[src/rtl/cd_pkg.sv]
// rtl/cd_pkg.sv - shared state encoding and seven-segment patterns for countdown_display
// Purpose: one place for the controller state enum and the BCD-to-segment table.
// Contents: cd_state_t, SEG_0..SEG_9 (bits [6:0] = g..a, active-low), bcd_to_seg().
package cd_pkg;

   typedef enum logic [1:0] {
      ST_IDLE    = 2'd0,
      ST_RUN     = 2'd1,
      ST_PAUSE   = 2'd2,
      ST_EXPIRED = 2'd3
   } cd_state_t;

   localparam logic [6:0] SEG_0 = 7'b1000000;
   localparam logic [6:0] SEG_1 = 7'b1111001;
   localparam logic [6:0] SEG_2 = 7'b0100100;
   localparam logic [6:0] SEG_3 = 7'b0110000;
   localparam logic [6:0] SEG_4 = 7'b0011001;
   localparam logic [6:0] SEG_5 = 7'b0010010;
   localparam logic [6:0] SEG_6 = 7'b0000010;
   localparam logic [6:0] SEG_7 = 7'b1111000;
   localparam logic [6:0] SEG_8 = 7'b0000000;
   localparam logic [6:0] SEG_9 = 7'b0010000;

   // Non-BCD codes cannot reach the decoder (loads saturate to 9); dark is the safe fallback.
   function automatic logic [6:0] bcd_to_seg(input logic [3:0] d);
      logic [6:0] s;
      case (d)
         4'd0:    s = SEG_0;
         4'd1:    s = SEG_1;
         4'd2:    s = SEG_2;
         4'd3:    s = SEG_3;
         4'd4:    s = SEG_4;
         4'd5:    s = SEG_5;
         4'd6:    s = SEG_6;
         4'd7:    s = SEG_7;
         4'd8:    s = SEG_8;
         4'd9:    s = SEG_9;
         default: s = 7'b1111111;
      endcase
      return s;
   endfunction

endpackage

[src/rtl/seg7_decode.sv]
// rtl/seg7_decode.sv - combinational single-digit BCD to seven-segment decoder
// Purpose: maps one BCD digit to active-low segments plus decimal point.
// Ports:
//   i_bcd   in  4  BCD digit
//   i_blank in  1  1 forces the whole digit dark (8'hFF), decimal point included
//   i_dp    in  1  1 lights the decimal point
//   o_hex   out 8  [6:0] segments g..a active-low, [7] decimal point active-low
module seg7_decode (
   input  logic [3:0] i_bcd,
   input  logic       i_blank,
   input  logic       i_dp,
   output logic [7:0] o_hex
);
   import cd_pkg::*;

   always_comb begin
      o_hex = 8'hFF;
      if (!i_blank) begin
         o_hex = {~i_dp, bcd_to_seg(i_bcd)};
      end
   end

endmodule

[src/rtl/countdown_display.sv]
// rtl/countdown_display.sv - BCD countdown timer driving multiplexed-free seven-segment outputs
// Purpose: loadable BCD down-counter with run/pause control, expiry flag and blinking display.
// Ports:
//   clk      in  1          system clock
//   rst_n    in  1          synchronous active-low reset
//   load     in  1          captures load_val (digits >9 stored as 9), returns to idle
//   load_val in  4*DIGITS   BCD value, digit i in [4i+3:4i]
//   start    in  1          begin/resume counting when count != 0
//   pause    in  1          suspend counting
//   count    out 4*DIGITS   current BCD value
//   done     out 1          high while expired
//   hex      out 8*DIGITS   digit i in [8i+7:8i], active-low segments and decimal point
module countdown_display #(
   parameter int DIGITS    = 2,
   parameter int TICK_DIV  = 50_000_000,
   parameter int BLINK_DIV = 12_500_000,
   parameter int DP_POS    = 0,
   parameter int LZ_BLANK  = 1
) (
   input  logic                  clk,
   input  logic                  rst_n,
   input  logic                  load,
   input  logic [4*DIGITS-1:0]   load_val,
   input  logic                  start,
   input  logic                  pause,
   output logic [4*DIGITS-1:0]   count,
   output logic                  done,
   output logic [8*DIGITS-1:0]   hex
);
   import cd_pkg::*;

   localparam int PW = (TICK_DIV  > 1) ? $clog2(TICK_DIV)  : 1;
   localparam int BW = (BLINK_DIV > 1) ? $clog2(BLINK_DIV) : 1;
   localparam logic [PW-1:0] PRESC_MAX = PW'(TICK_DIV - 1);
   localparam logic [BW-1:0] BLINK_MAX = BW'(BLINK_DIV - 1);

   function automatic logic [4*DIGITS-1:0] bcd_sat(input logic [4*DIGITS-1:0] v);
      logic [4*DIGITS-1:0] r;
      r = v;
      for (int i = 0; i < DIGITS; i++) begin
         if (v[4*i +: 4] > 4'd9) r[4*i +: 4] = 4'd9;
      end
      return r;
   endfunction

   // Ripple borrow from digit 0 upward; zero stays zero.
   function automatic logic [4*DIGITS-1:0] bcd_dec(input logic [4*DIGITS-1:0] v);
      logic [4*DIGITS-1:0] r;
      logic                borrow;
      r      = v;
      borrow = (v != '0);
      for (int i = 0; i < DIGITS; i++) begin
         if (borrow) begin
            if (v[4*i +: 4] == 4'd0) begin
               r[4*i +: 4] = 4'd9;
            end else begin
               r[4*i +: 4] = v[4*i +: 4] - 4'd1;
               borrow      = 1'b0;
            end
         end
      end
      return r;
   endfunction

   cd_state_t             r_state;
   cd_state_t             w_state_next;
   logic [4*DIGITS-1:0]   r_count;
   logic [PW-1:0]         r_presc;
   logic [BW-1:0]         r_blink_cnt;
   logic                  r_visible;
   logic [8*DIGITS-1:0]   r_hex;

   logic [4*DIGITS-1:0]   w_count_dec;
   logic                  w_count_nz;
   logic                  w_tick;
   logic                  w_run_step;
   logic [4*DIGITS-1:0]   w_disp_val;
   logic                  w_show;
   logic [DIGITS-1:0]     w_blank;
   logic [DIGITS-1:0]     w_dp;
   logic [8*DIGITS-1:0]   w_hex_next;

   assign w_count_dec = bcd_dec(r_count);
   assign w_count_nz  = (r_count != '0);
   assign w_tick      = (r_presc == PRESC_MAX);
   assign w_run_step  = (r_state == ST_RUN) && !pause && !load;

   always_comb begin
      w_state_next = r_state;
      if (load) begin
         w_state_next = ST_IDLE;
      end else begin
         case (r_state)
            ST_IDLE, ST_PAUSE: begin
               // pause outranks start, so a simultaneous start is dropped
               if (!pause && start && w_count_nz) w_state_next = ST_RUN;
            end
            ST_RUN: begin
               if (pause) begin
                  w_state_next = ST_PAUSE;
               end else if (w_tick && (w_count_dec == '0)) begin
                  w_state_next = ST_EXPIRED;
               end
            end
            default: w_state_next = r_state;
         endcase
      end
   end

   always_ff @(posedge clk) begin
      if (!rst_n) begin
         r_state     <= ST_IDLE;
         r_count     <= '0;
         r_presc     <= '0;
         r_blink_cnt <= '0;
         r_visible   <= 1'b1;
      end else begin
         r_state <= w_state_next;

         if (load) begin
            r_count <= bcd_sat(load_val);
            r_presc <= '0;
         end else if (w_run_step) begin
            if (w_tick) begin
               r_presc <= '0;
               r_count <= w_count_dec;
            end else begin
               r_presc <= r_presc + PW'(1);
            end
         end

         // Blink phase restarts visible on every entry into expiry.
         if ((r_state == ST_EXPIRED) && (w_state_next == ST_EXPIRED)) begin
            if (r_blink_cnt == BLINK_MAX) begin
               r_blink_cnt <= '0;
               r_visible   <= ~r_visible;
            end else begin
               r_blink_cnt <= r_blink_cnt + BW'(1);
            end
         end else begin
            r_blink_cnt <= '0;
            r_visible   <= 1'b1;
         end
      end
      // Decoder inputs already account for reset, so hex lands on the zero image.
      r_hex <= w_hex_next;
   end

   assign w_disp_val = rst_n ? r_count : '0;
   assign w_show     = !rst_n || (r_state != ST_EXPIRED) || r_visible;

   always_comb begin
      logic zero_above;
      w_blank    = '0;
      w_dp       = '0;
      zero_above = 1'b1;
      for (int i = DIGITS - 1; i >= 0; i--) begin
         zero_above = zero_above && (w_disp_val[4*i +: 4] == 4'd0);
         w_blank[i] = !w_show ||
                      ((LZ_BLANK != 0) && zero_above && (i != 0) && (i != DP_POS));
         w_dp[i]    = (i == DP_POS);
      end
   end

   genvar g;
   generate
      for (g = 0; g < DIGITS; g++) begin : g_digit
         seg7_decode u_seg (
            .i_bcd   (w_disp_val[4*g +: 4]),
            .i_blank (w_blank[g]),
            .i_dp    (w_dp[g]),
            .o_hex   (w_hex_next[8*g +: 8])
         );
      end
   endgenerate

   assign count = r_count;
   assign done  = (r_state == ST_EXPIRED);
   assign hex   = r_hex;

endmodule

[config.mk]
export PLATFORM = asap7
export DESIGN_NAME = countdown_display
export DESIGN_NICKNAME = d
export VERILOG_FILES = /design/src/rtl/cd_pkg.sv /design/src/rtl/seg7_decode.sv /design/src/rtl/countdown_display.sv
export SDC_FILE = /design/constraint.sdc
export NUM_CORES = 1
export LEC_CHECK = 0
export ABC_AREA = 1
export BUFFER_PORTS_ARGS = -buffer_cell BUFx4_ASAP7_75t_R
export CAP_MARGIN = 30
export CELL_PAD_IN_SITES_DETAIL_PLACEMENT = 0
export CELL_PAD_IN_SITES_GLOBAL_PLACEMENT = 1
export CORE_MARGIN = 1.5
export CORE_UTILIZATION = 43
export CORNER = BC
export CTS_CLUSTER_DIAMETER = 8
export DETAILED_ROUTE_END_ITERATION = 6
export PLACE_DENSITY = 0.83
export REMOVE_ABC_BUFFERS = 1
export SLEW_MARGIN = 25
export SYNTH_ARGS = -nofsm -noshare
export SYNTH_HDL_FRONTEND = slang
export SYNTH_SLANG_ARGS = --single-unit
[constraint.sdc]
# times in ps, capacitances in fF
create_clock -name clk -period 200 [get_ports clk]
set_clock_uncertainty 5 [all_clocks]
set_input_delay 30 -clock clk [delete_from_list [all_inputs] [get_ports clk]]
set_output_delay 30 -clock clk [all_outputs]
set_load 1 [all_outputs]
; Yosys cells after proc, flatten, opt, wreduce, memory -nomap -nowiden
; Memories as Yosys holds them, arrays and structs flattened. A register that Yosys moved wholly into a read port is not among the register bits.
; Cells that the tools add are included.
[totals]
word_cells = 69
input_bits = 13
memories = 2
out_inout_bits = 25
reg_bits = 69
rom_bits = 224
[memory_table]
columns = name, words, width, read_ports, rd_clocked_by_memory_dff, wr, line_no
row1 = (no name shown), 16, 7, 1, 1, 0, cd_pkg.sv:27  ; case (d)
row2 = (no name shown), 16, 7, 1, 1, 0, cd_pkg.sv:27
[op_classes]
order_cmp = 2
n_eq_ne = 7
muxes = 18
n_bitwise = 3
n_reduce_logical = 27
n_addsub = 4
[op_table]
columns = cell, n
row1 = 8-bit 2-to-1 mux, 4
row2 = 26-bit by 1-bit adder with 26-bit output (second input constant), 1
row3 = 26-bit == test (second input constant), 1
row4 = 26-bit 2-to-1 mux, 1
row5 = 24-bit by 1-bit adder with 24-bit output (second input constant), 1
row6 = 24-bit == test (second input constant), 1
row7 = 4-bit 2-to-1 mux, 6
row8 = 4-bit logical NOT, 3
row9 = 4-bit > comparator (second input constant), 2
row10 = 8-bit logical NOT, 1
row11 = 2-bit 2-to-1 mux, 4
row12 = 8-bit nonzero test, 1
row13 = 4-bit by 1-bit subtractor with 4-bit output (second input constant), 2
row14 = 2-bit == test (second input constant), 3
row15 = 1-bit logical AND, 6
row16 = 1-bit logical NOT, 5
row17 = 2-bit one-hot mux with 2 select lines, 1
row18 = 2-bit AND reduction, 2
row19 = 2-bit nonzero test, 2
row20 = 2-bit OR reduction, 2
row21 = 1-bit logical OR, 3
row22 = 1-bit inverter, 3
row23 = 3-bit OR reduction, 1
row24 = 2-bit by 1-bit == test with 1-bit output (second input constant), 1
row25 = other kinds (3), 4

; Depth between registers and ports, before layout
; Gate-level depths: netlist of run 1.
[logic_depth]
ltp_word = 14
ltp_mapped = 11
mapped_depth_nobuf = 10

; Cells and area by module
; From an unflattened synthesis of run 1, not the netlist that was laid out.
[unflattened]
hier_cells = 546
area_unflattened_um2 = 65.552
[by_module_without_submodules]
columns = mod, area_each_um2, n_inst, cells_each, seq_area_each_um2
row1 = countdown_display, 60.420, 1, 493, 22.453
row2 = seg7_decode (g_digit[1].u_seg), 2.799, 1, 28, 0.000
row3 = seg7_decode (g_digit[0].u_seg), 2.333, 1, 25, 0.000

; Worst setup path before layout of run 1
; OpenSTA, ideal clock, no wires.
[synth_timing]
kind = reg2reg
startpoint = reg r_blink_cnt[0]
endpoint = reg r_blink_cnt[19]
path_buffers = 1
setup_ps = 15.2
setup_slack_ps = -5.3
stages_incl_launch_ff = 10
t_arrival_ps = 185.1
period_less_slack_ps = 205.3
t_required_ps = 179.8
cell_sequence = DFFHQNx1 NOR2x2 NAND3x2 INVx1 AND3x2 AOI21x1 INVx2 BUFx6f AO21x2 NOR2x2
[synth_via]
elab_chain_cells = 2
word_cells_on_any_way = 3
[synth_lines]
columns = element, line_no
row1 = from (decl), countdown_display.sv:69  ; logic [BW-1:0] r_blink_cnt;
row2 = from (signal assigned), countdown_display.sv:138  ; r_blink_cnt <= r_blink_cnt + BW'(1);
row3 = branches (longest 2 deep; another with 24-bit by 1-bit adder with 24-bit output), n/a
; Parallel ways; which one is timed is not known.
; A chain may end at the register's enable or synchronous reset.

; Final worst setup path of run 1
[layout_timing]
startpoint = reg r_presc[0]
endpoint = reg r_presc[17]
[layout_via]
elab_chain_cells = 2
word_cells_on_any_way = 3
[layout_lines]
columns = element, line_no
row1 = from (decl), countdown_display.sv:68  ; logic [PW-1:0] r_presc;
row2 = from (signal assigned), countdown_display.sv:128  ; r_presc <= r_presc + PW'(1);
row3 = 26-bit by 1-bit adder with 26-bit output or 26-bit == test (tied branches), "countdown_display.sv:128, countdown_display.sv:85"
row4 = 26-bit 2-to-1 mux (*), countdown_display.sv:124  ; if (w_tick) begin
; Mark *: on every way between the ends. The rest lies on a longest branch, timed or not.

==> summary.txt, run 1 <==
run status: finished clean
FFs w/ async S/R, synth: 0%
largest net degree at the start of global routing: 16
CTS Hold Bufs: 0
TritonCTS clock tree: built
crit-path max cell delay: 49 ps
worst endpoint required time: 235 ps
routability cong.: 0.5576
worst path arrival time: 231 ps
synth cell count leaders: INVx1 (90), DFFHQNx1 (76), NOR2x1 (59)
CP top delay family: simple AND/OR/NAND/NOR gates
most used flip-flop cell after synthesis: DFFHQNx1
n_diodes: 0
drt first pass iters: 3
first-pass GRT wire length: 1.995 mm
CTS Buf Count: 9
routed vias/inst: 6.224
CP Cell Sequence: NOR2x2, AND3x2, NAND2x1, NOR2x2, AND3x4, NAND2x2, AND3x1
Worst Hold End: count[0]
row cnt: 45
largest area contributor in the netlist: DFFHQNx1
reg2reg start: r_presc[0]
slew at the pin with the worst max-slew slack: 53.81 ps
R2R Setup Slk: 4 ps
routed wl M3: 588 um
worst skew pair latency: 49 ps
Worst Setup Slack, final: 4.336 ps
Area Overhead vs Synth: 20.61%
chip height: 15.51 um
Synth Instances: 557
die width: 15.51 um
vias in the first global route: 4513
Worst Hold Class: input port to flip-flop
Nets: 667
hold_sp: rst_n
worst r2r path cells: 7
Final ANT Viol Nets: 0
CP Launch Type: flip-flop
DIE AREA: 240.5 um2
Synth Cell Area: 67.29 um2
Clock transition at path regs: 18 ps
worst hold stages: 3
Root Driver: BUFx4
IO Port Bufs: 36
Worst R2R End: r_presc[17]
post-synth cell types: 40
DR WL M4: 70 um
Final setup viols: 0
post-synthesis sequential area ratio: 32.94%
I/O Pins: 38
Synth area leaders: DFFHQNx1 (33%), NOR2x1 (7.7%), NAND2x1 (6.9%)
clk sink count: 76
Remaining DRCs: 0
initial DRC count: 53
placed cells: 719
H-tree depth: 3
Hold Fails Final Rpt: 0
post-synthesis area per instance: 0.1208 um2
pre-CTS setup slack: -5.517 ps
Max transition margin: 83.18%
Final Cycle Share: 97.83%
global route overflow: 0
RSZ-0062 raised after global routing: true
minimum clock period: 195.7 ps
total track usage: 6.224%
Core Region: 151.6 um2
Fmax: 5111 MHz
Yosys Warn Count: 1
post-route insts no fill: 749
WL M2: 503 um
CP Class: flip-flop to flip-flop
worst path buffer plus inverter count: 0
LEAKAGE: 0.05215 uW
pwr dens: 16640 nW/um2
vias: 4662
slowest CP cell: DFFHQNx1
Detailed Place HPWL: 959.8 um
VDD IR-drop max: 6.311 mV
filler cell count: 788
Synth Register Bits: 76
Crit Path Max Fanout: 5
Crit. path cell count: 7
Max Cap Viol: 0
top-count cell post-synth: INVx1
DRT Wirelength: 1.195 mm
Slew Viols, Final: 0
Initial Util: 44.40%
CTS max path bufs: 2
Worst setup EP type: flip-flop
most frequent CP cell: NOR2x2
Routed WL per cell: 1.595 um
Synth top area share: 32.94%
share of layout cells above drive strength 1: 31.11%
top routing layer used: M5
cells in the final DEF (no fill, tap or decap), types with 27 or more instances in the layout:
cell type | Yosys | final
NOR2x1 | 59 | 58
AO21x1 | 27 | 27
NAND2x1 | 53 | 51
AND3x1 | 41 | 40
DFFHQNx1 | 76 | 76
OAI21x1 | 27 | 27
INVx1 | 90 | 89
BUFx4 | 0 | 45
BUFx3 | 6 | 61
AOI21x1 | 27 | 27
power breakdown:
| group | internal, uW | switching, uW |
|---|---|---|
| Sequential | 592 | 7.66 |
| Combinational | 95.9 | 109 |
| Clock | 325 | 220 |
| Total | 1010 | 337 |
final cells by class:
| class | instances | area (um2) | area share, % |
|---|---|---|---|
| clock buffers | 14 | 2.377 | 2.928 |
| clock inverters | 2 | 0.1750 | 0.2156 |
| inverters | 102 | 4.739 | 5.839 |
| multi-input cells | 362 | 39.32 | 48.45 |
| flip-flops and latches | 76 | 22.16 | 27.31 |
| well taps | 90 | 2.624 | 3.234 |
| tie cells | 1 | 0.04374 | 0.05390 |
| repair buffers | 102 | 9.710 | 11.97 |
cells by family after synthesis:
kind of cell | Yosys count | synth area share [%]
AO/OA/AOI/OAI | 107 | 17.81
XOR/XNOR | 2 | 0.4767
buffers and inverters | 118 | 8.992
flip-flops | 76 | 32.94
other | 1 | 0.06501
AND/OR/NAND/NOR | 253 | 39.72
sequential cells by signal, summed over array words and instances (netlist names):
register	cells
r_presc	26
r_blink_cnt	24
hex	15
count	8
r_state	2
r_visible	1
metal layers:
| metal | track usage, % | vias to the layer above |
|---|---|---|
| M7 | 0 | - |
| M6 | 0 | 0 |
| M5 | 2.059 | 0 |
| M4 | 1.455 | 25 |
| M3 | 12.57 | 171 |
| M2 | 14.03 | 2477 |
| M1 | - | 1989 |
metrics by stage:
step / TNS (ps) / instance area (um2) / hold WS, ps / power, uW / utilization, %
2_1_floorplan: -259.3 / 65.96 / 23.75 / 751.5 / -
3_3_place_gp: -1.061 / 76.98 / 31.12 / 819.3 / 50.79
3_5_place_dp: -13.85 / 76.98 / 31.59 / 820.5 / 50.79
4_1_cts: 0 / 79.55 / 2.374 / 1350 / 52.49
5_1_grt: -2.243 / 81.15 / 2.377 / 1384 / 53.55
6_report: 0 / 81.15 / 4.691 / 1350 / 53.55
timing repair:
item	CTS	global route
setup endpoints to repair	3	10
cloned	0	0
pin swaps	0	8
setup buffers	0	14
resized for setup	1	7
tightest hold or removal path: stages:
cell,delay (ps)
BUFx4,17
INVx2,13
AOI21x1,8
how the worst max path moves through the flow:
stage | start | end | slack (ps)
after floorplan | r_blink_cnt[0] | r_blink_cnt[19] | -29
after CTS | r_presc[0] | r_presc[19] | 2
after global routing | r_blink_cnt[1] | r_blink_cnt[19] | -1
after detailed placement | r_presc[0] | r_presc[19] | -6
after global placement | r_presc[0] | r_presc[19] | -0.9
final | r_presc[0] | r_presc[17] | 4
Power figures use the tool's default switching activity.
==> inputs of run 2 (changes only) <==
--- a/config.mk
+++ b/config.mk
@@ -5,7 +5,6 @@
 export SDC_FILE = /design/constraint.sdc
 export NUM_CORES = 1
 export LEC_CHECK = 0
-export ABC_AREA = 1
 export BUFFER_PORTS_ARGS = -buffer_cell BUFx4_ASAP7_75t_R
 export CAP_MARGIN = 30
 export CELL_PAD_IN_SITES_DETAIL_PLACEMENT = 0
==> summary.txt, run 2 <==
run status: finished, violations left
failing checks: setup timing
Post-DP Area: 68.16 um2
most used flip-flop cell after synthesis: DFFHQNx1
CTS max path bufs: 2
pwr dens: 16120 nW/um2
Worst R2R End: r_presc[24]
top-count cell post-synth: DFFHQNx1
Max transition margin: 82.39%
reg2reg start: r_presc[13]
Root Driver: BUFx4
worst hold stages: 2
Core Region: 130.4 um2
Remaining DRCs: 0
FFs w/ async S/R, synth: 0%
hold_sp: rst_n
Worst setup EP type: flip-flop
slowest CP cell: OR5x1
Final ANT Viol Nets: 0
worst r2r path cells: 5
DRT Wirelength: 1.063 mm
row cnt: 42
worst skew pair latency: 49 ps
R2R Setup Slk: -2 ps
global route overflow: 0
vias in the first global route: 3990
LEAKAGE: 0.05210 uW
crit-path max cell delay: 42 ps
minimum clock period: 202.0 ps
post-synthesis sequential area ratio: 38.61%
IO Port Bufs: 36
CP Cell Sequence: OR5x1, OR5x1, OR5x1, XOR2x2, AND2x2
Synth Register Bits: 76
routed vias/inst: 6.626
share of layout cells above drive strength 1: 42.01%
Synth top area share: 38.61%
chip height: 14.55 um
post-synth cell types: 34
Synth Cell Area: 57.40 um2
Worst Setup Slack, final: -2.021 ps
final core utilization: 54.59%
Fmax: 4950 MHz
Nets: 565
die width: 14.55 um
H-tree depth: 3
Reg with most FFs: r_presc
first-pass GRT wire length: 1.764 mm
total track usage: 6.228%
synth cell count leaders: DFFHQNx1 (76), AND3x1 (43), INVx1 (35), NAND2x1 (35), OR3x1 (34)
Worst Hold Class: input port to flip-flop
clk sink count: 76
Detailed Place HPWL: 779.5 um
initial DRC count: 90
Yosys Warn Count: 1
CTS Hold Bufs: 0
slew at the pin with the worst max-slew slack: 56.35 ps
Area Overhead vs Synth: 24.05%
most frequent cells in the layout: DFFHQNx1 (76), BUFx3 (71), BUFx4 (45)
Final Cycle Share: 101.0%
Final setup viols: 4
Synth area leaders: DFFHQNx1 (39%), AND3x1 (6.6%), NAND2x1 (5.3%)
RSZ-0062 raised after global routing: true
drt first pass iters: 2
worst path arrival time: 238 ps
CP Class: flip-flop to flip-flop
Initial Util: 44.01%
vias: 4247
most frequent CP cell: OR5x1
VDD IR-drop max: 4.105 mV
CTS Buf Count: 9
TritonCTS clock tree: built
Slew Viols, Final: 0
max reg flops: 26
n_diodes: 0
CP startpoint: r_presc[13]
I/O Pins: 38
largest net degree at the start of global routing: 25
Max Cap Viol: 0
Hold Fails Final Rpt: 0
Clock transition at path regs: 20 ps
DIE AREA: 211.8 um2
routability cong.: 0.5326
Worst Hold End: hex[2]
Routed WL per cell: 1.658 um
worst endpoint required time: 236 ps
largest area contributor in the netlist: DFFHQNx1
post-synthesis area per instance: 0.1276 um2
Synth Instances: 450
CP Launch Type: flip-flop
commonest non-fill, non-tap cell in the layout: DFFHQNx1
Crit Path Max Fanout: 5
post-route cell area: 71.21 um2
==> run 2: power breakdown <==
part	internal (uW)	switching, uW	total [uW]
clock	153	234	387
combinational	92.0	76.1	168
sequential	586	6.48	593
==> run 2: worst max path at each step <==
stage / to / slack [ps] / cells past startpoint
after floorplan: r_presc[13] / -46 / 5
after global placement: r_presc[24] / -14 / 5
after detailed placement: r_presc[24] / -15 / 5
after CTS: r_blink_cnt[13] / -1 / 6
after global routing: r_presc[19] / -7 / 7
final: r_presc[24] / -2 / 5
==> run 2: worst max-delay path, delay by kind of cell, from the launching register on <==
family / cells / cell delay, ps
xor+xnor: 1 / 25
simple gates: 4 / 124
flops: 1 / 39
==> run 2: what timing repair did <==
item	4_1_cts	5_1_grt
setup endpoints to repair	17	30
resized for setup	4	18
setup buffers	4	3
cloned	1	1
pin swaps	16	25
==> run 2: area by class of cell <==
class / count / area [um2]
clock buffers: 11 / 1.152
clock inverters: 5 / 0.5395
fillers: 675 / 59.22
inverters: 35 / 1.575
multi-input cells: 311 / 31.83
flip-flops and latches: 76 / 22.16
well taps: 84 / 2.449
tie cells: 1 / 0.04374
repair buffers: 118 / 11.46
==> run 2: kinds of logic after synthesis <==
| kind of cell | Yosys count | synth area share [%] |
|---|---|---|
| xor gates and xnor gates | 19 | 5.309 |
| other | 1 | 0.07620 |
| DFF | 76 | 38.61 |
| buffers and inverters | 62 | 6.426 |
| AOI/OAI and AO/OA | 77 | 14.91 |
| and+or+nand+nor | 215 | 34.67 |
==> run 2: routing by layer <==
| layer | up-vias | track usage (%) | routed length [um] |
|---|---|---|---|
| M1 | 1770 | - | - |
| M2 | 2272 | 14.34 | 443 |
| M3 | 180 | 12.12 | 517 |
| M4 | 25 | 1.608 | 74 |
| M5 | 0 | 2.250 | 27 |
| M6 | 0 | 0 | 0 |
| M7 | - | 0 | 0 |
==> run 2: per-stage QoR <==
stage | hold WS (ps) | setup WS [ps] | power (uW) | std cells | TNS [ps]
final | 3.716 | -2.021 | 1148 | 641 | -5.236
after global routing | 1.251 | -7.313 | 1177 | 641 | -54.26
after global placement | 33.86 | -13.96 | 779.9 | 618 | -81.41
after floorplan | 25.23 | -45.92 | 721.6 | 423 | -999.0
after detailed placement | 34.79 | -15.39 | 780.6 | 618 | -102.4
after CTS | 2.394 | -1.140 | 1150 | 639 | -3.269
==> inputs of run 3 (changes only) <==
--- a/config.mk
+++ b/config.mk
@@ -10,7 +10,7 @@
 export CELL_PAD_IN_SITES_DETAIL_PLACEMENT = 0
 export CELL_PAD_IN_SITES_GLOBAL_PLACEMENT = 1
 export CORE_MARGIN = 1.5
-export CORE_UTILIZATION = 43
+export CORE_UTILIZATION = 45
 export CORNER = BC
 export CTS_CLUSTER_DIAMETER = 8
 export DETAILED_ROUTE_END_ITERATION = 6
==> constraint.sdc (replaced) <==
# times in ps, capacitances in fF
create_clock -name clk -period 245 [get_ports clk]
set_clock_uncertainty 5 [all_clocks]
set_input_delay 36.75 -clock clk [delete_from_list [all_inputs] [get_ports clk]]
set_output_delay 36.75 -clock clk [all_outputs]
set_load 1 [all_outputs]
==> summary.txt, run 3 (synthesis gave the netlist of run 2 again) <==
vias: 3898
Max Cap Viol: 0
WL M2: 439 um
Worst setup EP type: flip-flop
worst endpoint required time: 286 ps
CTS max path bufs: 2
commonest non-fill, non-tap cell in the layout: DFFHQNx1
Core Region: 124.3 um2
Root Driver: BUFx4
share of layout cells above drive strength 1: 33.20%
Hold Fails Final Rpt: 0
Clock transition at path regs: 18 ps
setup TNS: 0 ps
n_diodes: 0
VDD IR-drop max: 9.222 mV
pre-CTS setup slack: 15.51 ps
Worst Hold End: hex[2]
most frequent cells in the layout: DFFHQNx1 (76), BUFx4 (45), AND3x1 (43)
DRT Wirelength: 1.008 mm
die width: 14.29 um
Crit Path Max Fanout: 15
max reg flops: 26
Worst R2R End: r_presc[13]
first-pass GRT wire length: 1.655 mm
DR WL M4: 53 um
chip height: 14.29 um
setup bufs post-CTS: 0
LEAKAGE: 0.04197 uW
Reg with most FFs: r_presc
initial DRC count: 85
Nets: 502
Multi-input gate area: 31.51 um2
routed wl M3: 484 um
clk sink count: 76
DIE AREA: 204.3 um2
vias in the first global route: 3615
Slew Viols, Final: 0
worst r2r path cells: 6
Final setup viols: 0
Worst Hold Class: input port to flip-flop
hold_sp: rst_n
pwr dens: 14590 nW/um2
row cnt: 41
most frequent CP cell: NOR2x1
reg2reg start: r_presc[2]
worst hold stages: 2
drt first pass iters: 5
I/O Pins: 38
Remaining DRCs: 0
Detailed Place HPWL: 742.5 um
crit-path max cell delay: 48 ps
final core utilization: 52.18%
CP Cell Sequence: OR4x1, NOR2x1, AND5x1, BUFx6f, NOR2x1, AND2x2
CP Launch Type: flip-flop
slowest CP cell: DFFHQNx1
minimum clock period: 226.6 ps
routed vias/inst: 6.767
Routed WL per cell: 1.750 um
Area Overhead vs Synth: 13.03%
filler cell count: 638
R2R Setup Slk: 18 ps
CP Class: flip-flop to flip-flop
worst path arrival time: 267 ps
post-CTS sizing: 0
slew at the pin with the worst max-slew slack: 71.91 ps
TritonCTS clock tree: built
RSZ-0062 raised after global routing: false
Initial Util: 46.17%
CTS Hold Bufs: 0
run status: finished clean
worst skew pair latency: 48 ps
Worst Setup Slack, final: 18.43 ps
sequential cell area: 22.16 um2
total track usage: 6.091%
largest net degree at the start of global routing: 24
routability cong.: 0.5031
IO Port Bufs: 36
Final Cycle Share: 92.48%
Max transition margin: 77.53%
global route overflow: 0
Final ANT Viol Nets: 0
Fmax: 4414 MHz
H-tree depth: 3
CTS Buf Count: 9
-- run 3: how the worst max path moves through the flow --
stage,from,end,slack (ps),cells after the start
3_5_place_dp,r_presc[2],r_presc[23],16,6
2_1_floorplan,r_presc[18],r_presc[13],-0.9,5
5_1_grt,r_presc[2],r_presc[13],9,6
3_3_place_gp,r_presc[2],r_presc[20],19,6
6_report,r_presc[2],r_presc[13],18,6
4_1_cts,r_presc[2],r_presc[20],18,6
-- run 3: final cells by class --
type	count	area share, %
clock buffers	13	2.427
clock inverters	3	0.3371
inverters	35	2.360
multi-input cells	311	48.56
flip-flops and latches	76	34.16
well taps	82	3.685
tie cells	1	0.06742
repair buffers	55	8.404
-- run 3: report_power, final --
| group | internal [uW] | total, uW | switching (uW) | leakage (uW) |
|---|---|---|---|---|
| combinational | 69.5 | 129 | 59.6 | 0.0284 |
| clock | 163 | 332 | 169 | 0.00142 |
| sequential | 479 | 485 | 5.66 | 0.0122 |
-- run 3: through the flow --
step	area, um2	power, uW	instances	hold slack (ps)
finish	64.88	946.5	576	11.64
global route	64.88	970.6	576	8.911
CTS	64.88	952.2	576	10.51
detailed placement	63.09	632.6	560	33.22
global placement	63.09	632.4	560	33.22
floorplan	55.24	589.1	423	31.60
-- run 3: worst max-delay path: cells and delay by family, from the launching register on --
kind | cells | cell delay [ps]
buffers and inverters | 1 | 19
flip-flops | 1 | 48
AND/OR/NAND/NOR | 5 | 149
-- run 3: routing by layer --
| metal | global-route usage, % | vias up | part of all wire, % |
|---|---|---|---|
| M7 | 0 | - | 0 |
| M6 | 0 | 0 | 0 |
| M5 | 2.282 | 0 | 3.0 |
| M4 | 2.092 | 28 | 5.3 |
| M3 | 11.61 | 135 | 48 |
| M2 | 13.81 | 2091 | 44 |
| M1 | - | 1644 | - |
